<file path="config.mk">
export PLATFORM = asap7
export DESIGN_NAME = gpr_wr_sched
export DESIGN_NICKNAME = d
export VERILOG_FILES = /design/src/rtl/gpr_wr_sched.sv
export SDC_FILE = /design/constraint.sdc
export NUM_CORES = 1
export LEC_CHECK = 0
export ABC_AREA = 1
export BUFFER_PORTS_ARGS = -buffer_cell BUFx3_ASAP7_75t_R
export CAP_MARGIN = 40
export CORE_ASPECT_RATIO = 0.6
export CORE_MARGIN = 1
export CORE_UTILIZATION = 50
export CORNER = BC
export DETAILED_ROUTE_END_ITERATION = 8
export HOLD_SLACK_MARGIN = 2.0
export MAX_ROUTING_LAYER = M5
export PLACE_DENSITY = 0.81
export SKIP_CTS_REPAIR_TIMING = 1
export SYNTH_ARGS = -nofsm -noshare
export SYNTH_HDL_FRONTEND = slang
export SYNTH_SLANG_ARGS = --single-unit
export TNS_END_PERCENT = 20
</file>
<file path="constraint.sdc">
# times in ps, capacitances in fF
create_clock -name clk -period 371 [get_ports clk]
set_input_delay 74.2 -clock clk [delete_from_list [all_inputs] [get_ports clk]]
set_output_delay 74.2 -clock clk [all_outputs]
set_load 0.5 [all_outputs]
</file>
<file path="src/rtl/gpr_wr_sched.sv">
// GPR write-port scheduler: arbitrates writeback, multi-cycle and debug
// writes onto one registered port and tracks pending multi-cycle targets.
module gpr_wr_sched #(
   parameter int REG_NUM      = 32,
   parameter int REG_AW       = 5,
   parameter int DATA_W       = 32,
   parameter int STARVE_LIMIT = 8
) (
   input  logic              clk,
   input  logic              reset,
   input  logic              wb_valid,
   input  logic [REG_AW-1:0] wb_addr,
   input  logic [DATA_W-1:0] wb_data,
   input  logic              mc_valid,
   output logic              mc_ready,
   input  logic [REG_AW-1:0] mc_addr,
   input  logic [DATA_W-1:0] mc_data,
   input  logic              mc_issue_en,
   input  logic [REG_AW-1:0] mc_issue_addr,
   input  logic              dbg_valid,
   output logic              dbg_ready,
   input  logic [REG_AW-1:0] dbg_addr,
   input  logic [DATA_W-1:0] dbg_data,
   input  logic              rd_en_0,
   input  logic [REG_AW-1:0] rd_addr_0,
   input  logic              rd_en_1,
   input  logic [REG_AW-1:0] rd_addr_1,
   output logic              hazard,
   output logic              issue_err,
   output logic              gpr_we_n,
   output logic [REG_AW-1:0] gpr_wr_addr,
   output logic [DATA_W-1:0] gpr_wr_data
);

   localparam logic [3:0] LIMIT = 4'(STARVE_LIMIT);

   logic [3:0]         starve_cnt;
   logic               starved;
   logic [REG_NUM-1:0] pending;
   logic [REG_NUM-1:0] pending_nxt;
   logic               clr_hit;

   assign starved   = (starve_cnt == LIMIT);
   assign mc_ready  = mc_valid & ~wb_valid & ~(dbg_valid & starved);
   assign dbg_ready = dbg_valid & ~wb_valid & (~mc_valid | starved);

   always_ff @(posedge clk) begin
      if (reset) begin
         gpr_we_n    <= 1'b1;
         gpr_wr_addr <= '0;
         gpr_wr_data <= '0;
      end else if (wb_valid) begin
         gpr_we_n    <= 1'b0;
         gpr_wr_addr <= wb_addr;
         gpr_wr_data <= wb_data;
      end else if (mc_ready) begin
         gpr_we_n    <= 1'b0;
         gpr_wr_addr <= mc_addr;
         gpr_wr_data <= mc_data;
      end else if (dbg_ready) begin
         gpr_we_n    <= 1'b0;
         gpr_wr_addr <= dbg_addr;
         gpr_wr_data <= dbg_data;
      end else begin
         gpr_we_n    <= 1'b1;
      end
   end

   always_ff @(posedge clk) begin
      if (reset) begin
         starve_cnt <= '0;
      end else if (!dbg_valid || dbg_ready) begin
         starve_cnt <= '0;
      end else if (!starved) begin
         starve_cnt <= starve_cnt + 4'd1;
      end
   end

   // A retiring op on the same register frees it, so a re-issue is legal.
   assign clr_hit = mc_ready & (mc_addr == mc_issue_addr);

   always_comb begin
      pending_nxt = pending;
      if (mc_ready) begin
         pending_nxt[mc_addr] = 1'b0;
      end
      if (mc_issue_en) begin
         pending_nxt[mc_issue_addr] = 1'b1;
      end
   end

   always_ff @(posedge clk) begin
      if (reset) begin
         pending   <= '0;
         issue_err <= 1'b0;
      end else begin
         pending   <= pending_nxt;
         issue_err <= mc_issue_en & pending[mc_issue_addr] & ~clr_hit;
      end
   end

   assign hazard = (rd_en_0 & pending[rd_addr_0])
                 | (rd_en_1 & pending[rd_addr_1]);

endmodule

</file>
# Yosys cells after proc, flatten, opt, wreduce, memory -nomap -nowiden
# Index checks and enable logic that the tools add are counted.
# word_totals
ff_bits,75
output_inout_bits,42
wordCells,61
# classes
n_addsub,1
order_cmp,6
n_eq_ne,2
n_mux,21
bitwise,19
n_reduce_logical,6
# ops
operator,count
$mux W32,5
$and A32 B32 Y32,1
$not A32 Y32,1
$or A32 B32 Y32,1
$lt A5 B6 Y1 const B,4
$bmux W1 S5,3
$mux W5,3
$and A1 B1 Y1,10
$demux W1 S5,2
$ge A5 B1 Y1 const B,2
$mux W1,8
$eq A5 B5 Y1,1
$add A4 B1 Y4 const B,1
$eq A4 B4 Y1 const B,1
$not A1 Y1,4
$reduce_bool A3 Y1,1
$logic_and A1 B1 Y1,2
$or A1 B1 Y1,2
$reduce_or A2 Y1,1
$logic_not A1 Y1,1
$logic_or A1 B1 Y1,1

# Longest topological paths before layout
# Gate-level depths: netlist of the first run.
# depth
depth_word,9
ltp_mapped,10
depth_no_buf,8

# Worst setup path after synthesis of the first run
# OpenSTA, ideal clock, no wires.
# synth_path
kind,in2out
startpoint,input port rd_addr_1[0]
endpoint,output port hazard
t_arrival_ps,215.7
required_ps,296.8
slack_ps,81.1
stages,10
cell_sequence,BUFx2 > INVx2 > BUFx2 > NOR2x1 > OAI21x1 > AOI21x1 > OAI21x1 > AOI21x1 > OAI21x1 > NAND2x1
# synth_via
elab_chain_len,4
# synth_rtl
element,line,rtl
"start, declared",27,"input logic [REG_AW-1:0] rd_addr_1,"
$bmux W1 S5,103,| (rd_en_1 & pending[rd_addr_1]);
$mux W1 (implied by the code),103,
$and A1 B1 Y1,103,
$or A1 B1 Y1,103,
"end, declared",28,"output logic hazard,"
# Every way passes these cells. The select of a mux whose other input is x is not followed.

# Worst setup path after layout of the first run
# layout_path
startpoint,input port rd_addr_0[0]
endpoint,output port hazard
# layout_via
elab_chain_len,4
# layout_rtl
element,line,rtl
"start, declared",25,"input logic [REG_AW-1:0] rd_addr_0,"
$bmux W1 S5,102,assign hazard = (rd_en_0 & pending[rd_addr_0])
$mux W1 (implied by the code),102,
$and A1 B1 Y1,102,
$or A1 B1 Y1,103,
# Every way passes these cells. The select of a mux whose other input is x is not followed.

==> flow_summary.ini, run 1 <==
[floorplanning]
die_area_um2 = 228.4
coreArea_um2 = 167.8
pin_count = 176
die_h_um = 12.11
start_util_pct = 50.80
num_rows = 37
die_width_um = 18.86

[yosys]
syn-mean-instance-area_um2 = 0.1117
synth_fp_nets = 897
syn_area_um2 = 85.24
synth_cells = 763
yosysWarnings = 1
synth_seq_cells = 75
synth_top_area_share_pct = 25.66
yosysSeqAreaShare_pct = 25.66
synth_cell_types = 25
synthTopCellsByArea = DFFHQNx1, AOI21x1, OAI21x1
yosys.area.top_type = DFFHQNx1

[place]
port_buffers = 175
hpwl_um = 1792
routabilityCongestion = 0.6965
place_ws_ps = 58.86

[pwr]
power.density_mw_per_mm2 = 8042
swShare_pct = 31.20
power.leakage_nw = 60.76
p_int_mw = 0.5641
seq_power_share_pct = 40.4
p_sw_mw = 0.2558
clockPowerShare_pct = 32.6
ir_drop_v = 0.003279
combPwrFrac_pct = 26.9

[sta]
fin_skew_ps = 4.267
period_needed_ps = 315.3
rsz0062_at_grt = no
worst_slack_ps = 55.74
setup_tns_ps = 0
setup_viol = 0
tightest_slew_ps = 118.2
slew_violations = 0
hold_viol = 0
fmax_ghz = 3.172
fin_crit_sh_pct = 84.97
maxSlewHeadroom_pct = 63.05

[global_routing]
grt_pass1_vias = 6766
overflow = 0
grt_pass1_wl_um = 3602
grtUsageTotal_pct = 16.00
grt_max_degree = 41

[job]
maxCapViolCount = 0

[clocking]
path_clk_slew_ps = 21
cts-buffers-inserted = 9
cts_root_buf = BUFx4
clkSinkCount = 75
cts_tree = built
clock_latency_ps = 50
h-tree-depth = 3
clk_path_buf_depth = 2

[worst_setup_path]
crit_top_cell = OAI21x1
critPathArrivalTime_ps = 241
startpoint = rd_addr_0[0]
crit_path_cell_trace = BUFx3 -> INVx2 -> NOR2x1 -> OAI21x1 -> AOI21x1 -> OAI21x1 -> AOI21x1 -> OAI21x1 -> NAND2x1 -> BUFx3
crit_fanout = 17
cp-start-kind = input port
cp_slowest_cell = INVx2
critPathKind = in -> out
max_stage_delay_ps = 40
cp.required_ps = 297
r2r-start = starve_cnt[1]
crit_path_end_kind = output port

[routing]
vias_per_cell = 7.487
vias = 7397
drt_iter0_drc = 121
drt_first_pass_iters = 4
drc = 0
wl_per_cell_um = 2.339
finalWirelength_um = 2311
antenna_left = 0

[cells_and_area]
fill_cells = 912
fin_util_pct = 60.77
area_growth_pct = 19.62
layout-drive-gt1-share_pct = 30.20
nNetsFinal = 1043
diodes = 0

[min_path]
min_from = mc_data[11]
hp-class = in -> reg

[outcome]
status = complete, no violations
-- layout make-up --
type | count | area, µm² | share of cell area (%)
clock buffer | 11 | 1.793 | 1.759
clock inverter | 5 | 0.4666 | 0.4576
inverter | 114 | 5.045 | 4.948
multi-input combinational | 524 | 54.21 | 53.17
sequential | 75 | 21.87 | 21.45
tap | 74 | 2.158 | 2.116
timing repair buffer | 185 | 16.42 | 16.10
-- cells in the mapped netlist --
| library cell | instances |
|---|---|
| DFFHQNx1 | 75 |
| OAI21x1 | 76 |
| AO21x1 | 63 |
| AO22x1 | 16 |
| BUFx3 | 5 |
| BUFx6f | 3 |
| AOI21x1 | 119 |
| AND3x1 | 30 |
| OR5x1 | 1 |
| BUFx12f | 1 |
| NAND2x1 | 51 |
| NOR3x1 | 3 |
| AO221x1 | 7 |
| XOR2x2 | 6 |
| OR3x1 | 1 |
| INVx1 | 110 |
| NAND2x2 | 2 |
| AND4x1 | 12 |
| AND2x2 | 25 |
| AO21x2 | 1 |
| OA21x2 | 35 |
| BUFx2 | 41 |
| NOR2x1 | 75 |
| INVx2 | 4 |
| AND2x4 | 1 |
-- per-stage QoR --
stage / total power, mW / hold slack (ps) / cells / instance area [µm²]
6_report: 0.8199 / 36.98 / 988 / 102.0
5_1_grt: 0.8391 / 34.59 / 988 / 102.0
4_1_cts: 0.8193 / 36.35 / 988 / 102.0
3_5_place_dp: 0.5625 / 45.23 / 972 / 99.70
3_3_place_gp: 0.5607 / 45.09 / 971 / 99.38
2_1_floorplan: 0.4842 / 44.08 / 763 / 85.23
-- logic make-up after synthesis --
logic type,synth area share [%]
flip-flops,25.66
AO/OA/AOI/OAI,41.12
XOR/XNOR,1.129
AND/OR/NAND/NOR,21.33
buffers and inverters,10.76
-- per-layer routing --
metal	up-vias	global-route usage (%)	wire length [µm]
M1	2828	-	-
M2	3810	31.62	938
M3	625	20.06	923
M4	134	4.565	313
M5	0	4.330	136
M6	0	-	0
M7	-	-	0
-- power groups by stage --
stage | clock [mW] | sequential, mW | combinational (mW)
global route | 0.277 | 0.332 | 0.230
detailed placement | 0 | 0.343 | 0.220
finish | 0.268 | 0.331 | 0.221
CTS | 0.268 | 0.331 | 0.220
floorplan | 0 | 0.341 | 0.143
global placement | 0 | 0.342 | 0.218
-- critical path, delay by kind of cell --
family | cells | cell delay [ps]
and+or+nand+nor | 2 | 24
AOI/OAI and AO/OA | 5 | 57
buffers and inverters | 3 | 79
-- layout by cell type (no fill, tap or decap) --
cell and instances:
BUFx3 184, AOI21x1 119, INVx1 110, OAI21x1 76
NOR2x1 75, DFFHQNx1 75, AO21x1 63, NAND2x1 51
OA21x2 35, AND3x1 29, AND2x2 25, AO22x1 16
AND4x1 12, BUFx4 9, AO221x1 7, XOR2x2 6
INVx2 4, NOR3x1 3, NAND2x2 2, INVx5 2
BUFx24 2, INVx3 2, AND2x4 1, AO21x2 1
AND3x2 1, OR3x1 1, OR5x1 1, INVx6 1
BUFx16f 1
-- flip-flops by register name, summed over array words and instances (netlist names) --
register     cells
gpr_wr_data     32
issue_err        1
gpr_wr_addr      5
gpr_we_n         1
pending         32
starve_cnt       4
-- worst paths after layout --
| kind | to | cells after the start | slack, ps |
|---|---|---|---|
| max | hazard | 10 | 56 |
| min | gpr_wr_data[11] | 3 | 37 |
| max reg2reg | pending[15] | 8 | 134 |
| min reg2reg | gpr_wr_addr[3] | 2 | 45 |
(Power assumes the default switching activity.)
==> run 2, diff against run 1 <==
--- a/config.mk
+++ b/config.mk
@@ -5,17 +5,17 @@
 export SDC_FILE = /design/constraint.sdc
 export NUM_CORES = 1
 export LEC_CHECK = 0
-export ABC_AREA = 1
+export ABC_AREA = 0
 export BUFFER_PORTS_ARGS = -buffer_cell BUFx3_ASAP7_75t_R
 export CAP_MARGIN = 40
 export CORE_ASPECT_RATIO = 0.6
 export CORE_MARGIN = 1
-export CORE_UTILIZATION = 50
+export CORE_UTILIZATION = 49
 export CORNER = BC
 export DETAILED_ROUTE_END_ITERATION = 8
 export HOLD_SLACK_MARGIN = 2.0
 export MAX_ROUTING_LAYER = M5
-export PLACE_DENSITY = 0.81
+export PLACE_DENSITY = 0.84
 export SKIP_CTS_REPAIR_TIMING = 1
 export SYNTH_ARGS = -nofsm -noshare
 export SYNTH_HDL_FRONTEND = slang
==> constraint.sdc (replaced) <==
# times in ps, capacitances in fF
create_clock -name clk -period 250 [get_ports clk]
set_input_delay 50 -clock clk [delete_from_list [all_inputs] [get_ports clk]]
set_output_delay 50 -clock clk [all_outputs]
set_load 0.5 [all_outputs]
==> run 2 against run 1 <==
  * The run now ends with negative setup slack unresolved
  * Core utilization rose by 1.7 points
  * Clock power grew 18%
  * Power up 39%
  * Sequential share of layout area is 1.5 points higher
  * Register-to-register slack got worse by 100 ps
  * Synthesized cell count is 9.4% lower
  * Critical endpoint unchanged
  * Highest routed layer unchanged
==> flow_summary.ini, run 2 <==
[job]
maxCapViolCount = 0

[yosys]
synth_ff_type = DFFHQNx1
synthArstFlopShare_pct = 0
yosysWarnings = 1
synth_cells = 691
synth_fp_nets = 825
synth_top_area_share_pct = 28.39
synthTopCellsByArea = DFFHQNx1, NAND2x1, OA211x2
yosysSeqAreaShare_pct = 28.39
synth_cell_types = 29
syn-mean-instance-area_um2 = 0.1115
syn_area_um2 = 77.03
yosys.area.top_type = DFFHQNx1
synth.most_common_cell = INVx1
synth_seq_cells = 75
synth_common_cells = INVx1, NAND2x1, DFFHQNx1, AO21x1, AND3x1

[pwr]
p_int_mw = 0.8119
swShare_pct = 28.75
seq_power_share_pct = 42.6
combPwrFrac_pct = 29.7
clockPowerShare_pct = 27.8
power.leakage_nw = 65.12
p_sw_mw = 0.3276
ir_drop_v = 0.005292
power.density_mw_per_mm2 = 11960

[sta]
hold_viol = 0
rsz0062_at_grt = yes
tightest_slew_ps = 127.4
fin_crit_sh_pct = 113.3
setup_tns_ps = -36.76
worst_slack_ps = -33.18
maxSlewHeadroom_pct = 60.17
setup_viol = 2
period_needed_ps = 283.2
slew_violations = 0
fmax_ghz = 3.531
fin_skew_ps = 2.802

[floorplanning]
die_area_um2 = 213.0
num_rows = 35
start_util_pct = 50.48
coreArea_um2 = 152.6
die_width_um = 18.19
pin_count = 176
die_h_um = 11.71

[worst_setup_path]
crit_fanout = 3
critPathArrivalTime_ps = 233
crit_top_cell = AO32x1
rrSetupSlack_ps = 33
reg2reg_to = gpr_wr_data[15]
crit_family = compound AO/OA/AOI/OAI gates
cp_slowest_cell = DFFHQNx1
cp-start-kind = flip-flop
crit_path_cell_trace = INVx2 -> OA21x2 -> AO32x1 -> OR5x1 -> OA211x2 -> AO32x1 -> BUFx3
worstSetupPathDepth = 7
crit_buf_inv = 2
cp.required_ps = 200
max_stage_delay_ps = 44
r2r-start = starve_cnt[1]
worstRegToRegCells = 7
critPathKind = reg -> out
crit_path_end_kind = output port

[clocking]
clock_latency_ps = 47
path_clk_slew_ps = 19
cts_root_buf = BUFx4
cts-buffers-inserted = 9
h-tree-depth = 3
clkSinkCount = 75
clk_path_buf_depth = 2
cts_tree = built

[routing]
antenna_left = 0
wl_per_cell_um = 2.276
vias = 7237
vias_per_cell = 7.732
finalWirelength_um = 2130
drt_first_pass_iters = 4
drt_iter0_drc = 134
drc = 0

[outcome]
violations = negative setup slack
status = complete, but fails checks

[cells_and_area]
multi_input_area_um2 = 46.41
final_common_cell = BUFx3
regArea_um2 = 21.90
nNetsFinal = 995
fill_cells = 818
diodes = 0
most-common-layout-cells = BUFx3, INVx1, NAND2x1
layout-drive-gt1-share_pct = 46.88
top_regs = gpr_wr_data: 32 flops, pending: 32 flops, gpr_wr_addr: 5 flops
area_growth_pct = 23.72

[global_routing]
grt_max_degree = 41
grt_pass1_vias = 6304
grt_pass1_wl_um = 3246
overflow = 0
grtUsageTotal_pct = 15.50

[place]
routabilityCongestion = 0.6794
hpwl_um = 1656
port_buffers = 175
place_ws_ps = -12.03

[min_path]
holdPathEnd = issue_err
worstHoldPathCells = 2
min_from = mc_issue_en
hp-class = in -> reg
[run 2: changes by cell type after synthesis, sizes merged, moves of 12 or more]
| cell | before | now |
|---|---|---|
| NAND2 | 53 | 80 |
| NOR2 | 75 | 8 |
| AO32 | 0 | 32 |
| OR2 | 0 | 27 |
| AOI21 | 119 | 32 |
| OAI21 | 76 | 0 |
| OR3 | 1 | 23 |
| OA211 | 0 | 56 |
| AO22 | 16 | 0 |
| INV | 114 | 90 |
| OA21 | 35 | 47 |
| AND3 | 30 | 59 |
[run 2: worst max path at each step]
stage / startpoint / to / slack [ps]
global placement: rd_addr_1[1] / hazard / -12
CTS: pending[23] / hazard / -38
detailed placement: rd_addr_1[1] / hazard / -12
floorplan: rd_addr_0[1] / hazard / 2
finish: pending[28] / hazard / -33
global route: pending[23] / hazard / -40
[run 2: area by class of cell]
class                      instances  area share [%]
clock buffer                      12           1.408
sequential                        75           22.98
multi-input combinational        470           48.70
inverter                          90           4.192
timing repair buffer             215           20.17
tap                               70           2.142
clock inverter                     4          0.4131
[run 2: routing by layer]
metal  part of all wire (%)  GRT usage, %  vias to the layer above  wire [µm]
M2                       38         30.79                     3652        819
M1                        -             -                     2742          -
M6                        0             -                        0          0
M7                        0             -                        -          0
M3                       39         18.80                      697        821
M5                      5.8         4.302                        0        123
M4                       17         5.220                      146        366
[run 2: stage by stage]
stage	cell area (µm²)	utilization (%)	std cells	power (mW)	hold WS (ps)
floorplan	77.03	-	691	0.7146	44.05
global placement	93.22	61.10	917	0.8352	44.95
detailed placement	93.22	61.10	917	0.8370	45.43
CTS	94.96	62.24	933	1.140	15.53
global route	95.29	62.46	936	1.168	14.96
finish	95.29	62.46	936	1.140	18.07
[run 2: power by group through the flow]
stage	Sequential [mW]	Clock, mW	Combinational [mW]
3_5_place_dp	0.502	0	0.335
6_report	0.485	0.316	0.338
5_1_grt	0.485	0.331	0.351
4_1_cts	0.485	0.318	0.336
2_1_floorplan	0.501	0	0.214
3_3_place_gp	0.502	0	0.334
[run 2: logic make-up after synthesis]
group	count (synthesis)	share of synthesized area, %
AOI/OAI and AO/OA	227	31.29
xor gates and xnor gates	6	1.249
buffers and inverters	146	11.40
DFF	75	28.39
and+or+nand+nor	237	27.67
==> run 3, diff against run 2 <==
--- a/config.mk
+++ b/config.mk
@@ -10,12 +10,12 @@
 export CAP_MARGIN = 40
 export CORE_ASPECT_RATIO = 0.6
 export CORE_MARGIN = 1
-export CORE_UTILIZATION = 49
+export CORE_UTILIZATION = 44
 export CORNER = BC
 export DETAILED_ROUTE_END_ITERATION = 8
 export HOLD_SLACK_MARGIN = 2.0
 export MAX_ROUTING_LAYER = M5
-export PLACE_DENSITY = 0.84
+export PLACE_DENSITY = 0.74
 export SKIP_CTS_REPAIR_TIMING = 1
 export SYNTH_ARGS = -nofsm -noshare
 export SYNTH_HDL_FRONTEND = slang
==> constraint.sdc (replaced) <==
# times in ps, capacitances in fF
create_clock -name clk -period 320 [get_ports clk]
set_input_delay 64 -clock clk [delete_from_list [all_inputs] [get_ports clk]]
set_output_delay 64 -clock clk [all_outputs]
set_load 0.5 [all_outputs]
==> run 3 against run 2 <==
  * The run now ends clean
  * Sequential share of layout area grew 0.66 points
  * Register-to-register slack better by 45 ps
  * Critical path depth unchanged
  * Clock power is 8.5% lower
  * Cell count down 3.0%
  * Setup slack gained 49 ps
  * Combinational power shrank 25%
==> flow_summary.ini, run 3 (synthesized netlist as in run 2, its figures left out) <==
[routing]
drt_iter0_drc = 235
wl_per_cell_um = 2.341
vias = 7021
antenna_left = 0
drt_first_pass_iters = 4
vias_per_cell = 7.732
drc = 0
finalWirelength_um = 2126

[cells_and_area]
layout-drive-gt1-share_pct = 44.24
diodes = 0
top_regs = gpr_wr_data: 32 flops, pending: 32 flops, gpr_wr_addr: 5 flops
area_growth_pct = 20.10
design_area_um2 = 92.51
nNetsFinal = 963
most-common-layout-cells = BUFx3, INVx1, NAND2x1
fill_cells = 955
final_common_cell = BUFx3

[place]
placed_cell_area_um2 = 90.40
port_buffers = 175
routabilityCongestion = 0.6570
hpwl_um = 1623
place_ws_ps = 18.75

[global_routing]
grtUsageTotal_pct = 14.17
grt_max_degree = 41
grt-busiest-layer = M2
grt_pass1_wl_um = 3240
overflow = 0
use_m4_pct = 4.281
grt_pass1_vias = 6237
use_m2_pct = 28.22
globalRoutem3Util_pct = 17.26

[floorplanning]
start_util_pct = 45.33
die_h_um = 12.25
coreArea_um2 = 169.9
die_width_um = 19.08
die_area_um2 = 233.7
pin_count = 176
num_rows = 37

[pwr]
power.leakage_nw = 62.05
ir_drop_v = 0.002986
finalPower_mw = 0.9216
power.density_mw_per_mm2 = 9962

[sta]
fmax_ghz = 3.288
worst_slack_ps = 15.87
slew_violations = 0
rsz0062_at_grt = no
hold_viol = 0
maxSlewHeadroom_pct = 54.79
period_needed_ps = 304.1
tightest_slew_ps = 144.7
setup_viol = 0
fin_crit_sh_pct = 95.04
setup_tns_ps = 0
fin_skew_ps = 3.541

[min_path]
hp-class = in -> reg

[clocking]
clock_latency_ps = 49
cts_tree = built
clk_path_buf_depth = 2
cts_root_buf = BUFx4
path_clk_slew_ps = 22
h-tree-depth = 3
clkSinkCount = 75
cts-buffers-inserted = 9

[worst_setup_path]
cp.required_ps = 256
rrSetupSlack_ps = 78
crit_path_cell_trace = NAND2x1 -> OA211x2 -> OR3x1 -> OA211x2 -> OR3x1 -> AO32x1 -> BUFx3
cp-start-kind = flip-flop
crit_path_end_kind = output port
critPathKind = reg -> out
critPathArrivalTime_ps = 240
max_stage_delay_ps = 54
cp_slowest_cell = DFFHQNx1
crit_fanout = 4

[outcome]
status = complete, no violations

[job]
maxCapViolCount = 0
-- run 3: cell types whose count changed in the layout (fill, tap and decap cells not counted), sizes merged --
cell / before / now
BUF: 227 / 196
INV: 94 / 93
-- run 3: worst paths after layout --
kind,startpoint,end,cells past startpoint
setup / recovery,pending[23],hazard,7
hold / removal,mc_issue_en,issue_err,2
setup reg to reg,starve_cnt[1],gpr_wr_data[30],7
hold reg to reg,pending[16],pending[16],2
-- run 3: per-layer routing --
layer | routed length, µm | vias up
M7 | 0 | -
M6 | 0 | 0
M5 | 131 | 0
M4 | 301 | 147
M3 | 818 | 604
M2 | 875 | 3592
M1 | - | 2678
-- run 3: layout make-up --
type | count | area, µm² | share of cell area, %
clock inverter | 3 | 0.2916 | 0.3152
inverter | 90 | 3.980 | 4.303
tap | 74 | 2.158 | 2.333
multi-input combinational | 470 | 46.38 | 50.13
sequential | 75 | 21.87 | 23.64
clock buffer | 13 | 1.823 | 1.970
timing repair buffer | 183 | 16.01 | 17.30
-- run 3: critical path: cells and delay by family, from the launching register on --
kind                   cells  cell delay [ps]
buffers and inverters      1               13
DFF                        1               54
AOI/OAI and AO/OA          3               74
and+or+nand+nor            3               50
-- run 3: where the power goes --
| group | internal, mW | switching [mW] |
|---|---|---|
| registers | 0.371 | 0.00746 |
| clock network | 0.152 | 0.138 |
| logic | 0.145 | 0.108 |
| total | 0.668 | 0.254 |
-- run 3: metrics by stage --
| step | cells | hold WS, ps | utilization [%] |
|---|---|---|---|
| 5_1_grt | 908 | 26.48 | 54.44 |
| 4_1_cts | 908 | 26.60 | 54.44 |
| 3_3_place_gp | 892 | 45.26 | 53.20 |
| 6_report | 908 | 27.71 | 54.44 |
| 3_5_place_dp | 892 | 45.43 | 53.20 |
| 2_1_floorplan | 691 | 44.05 | - |
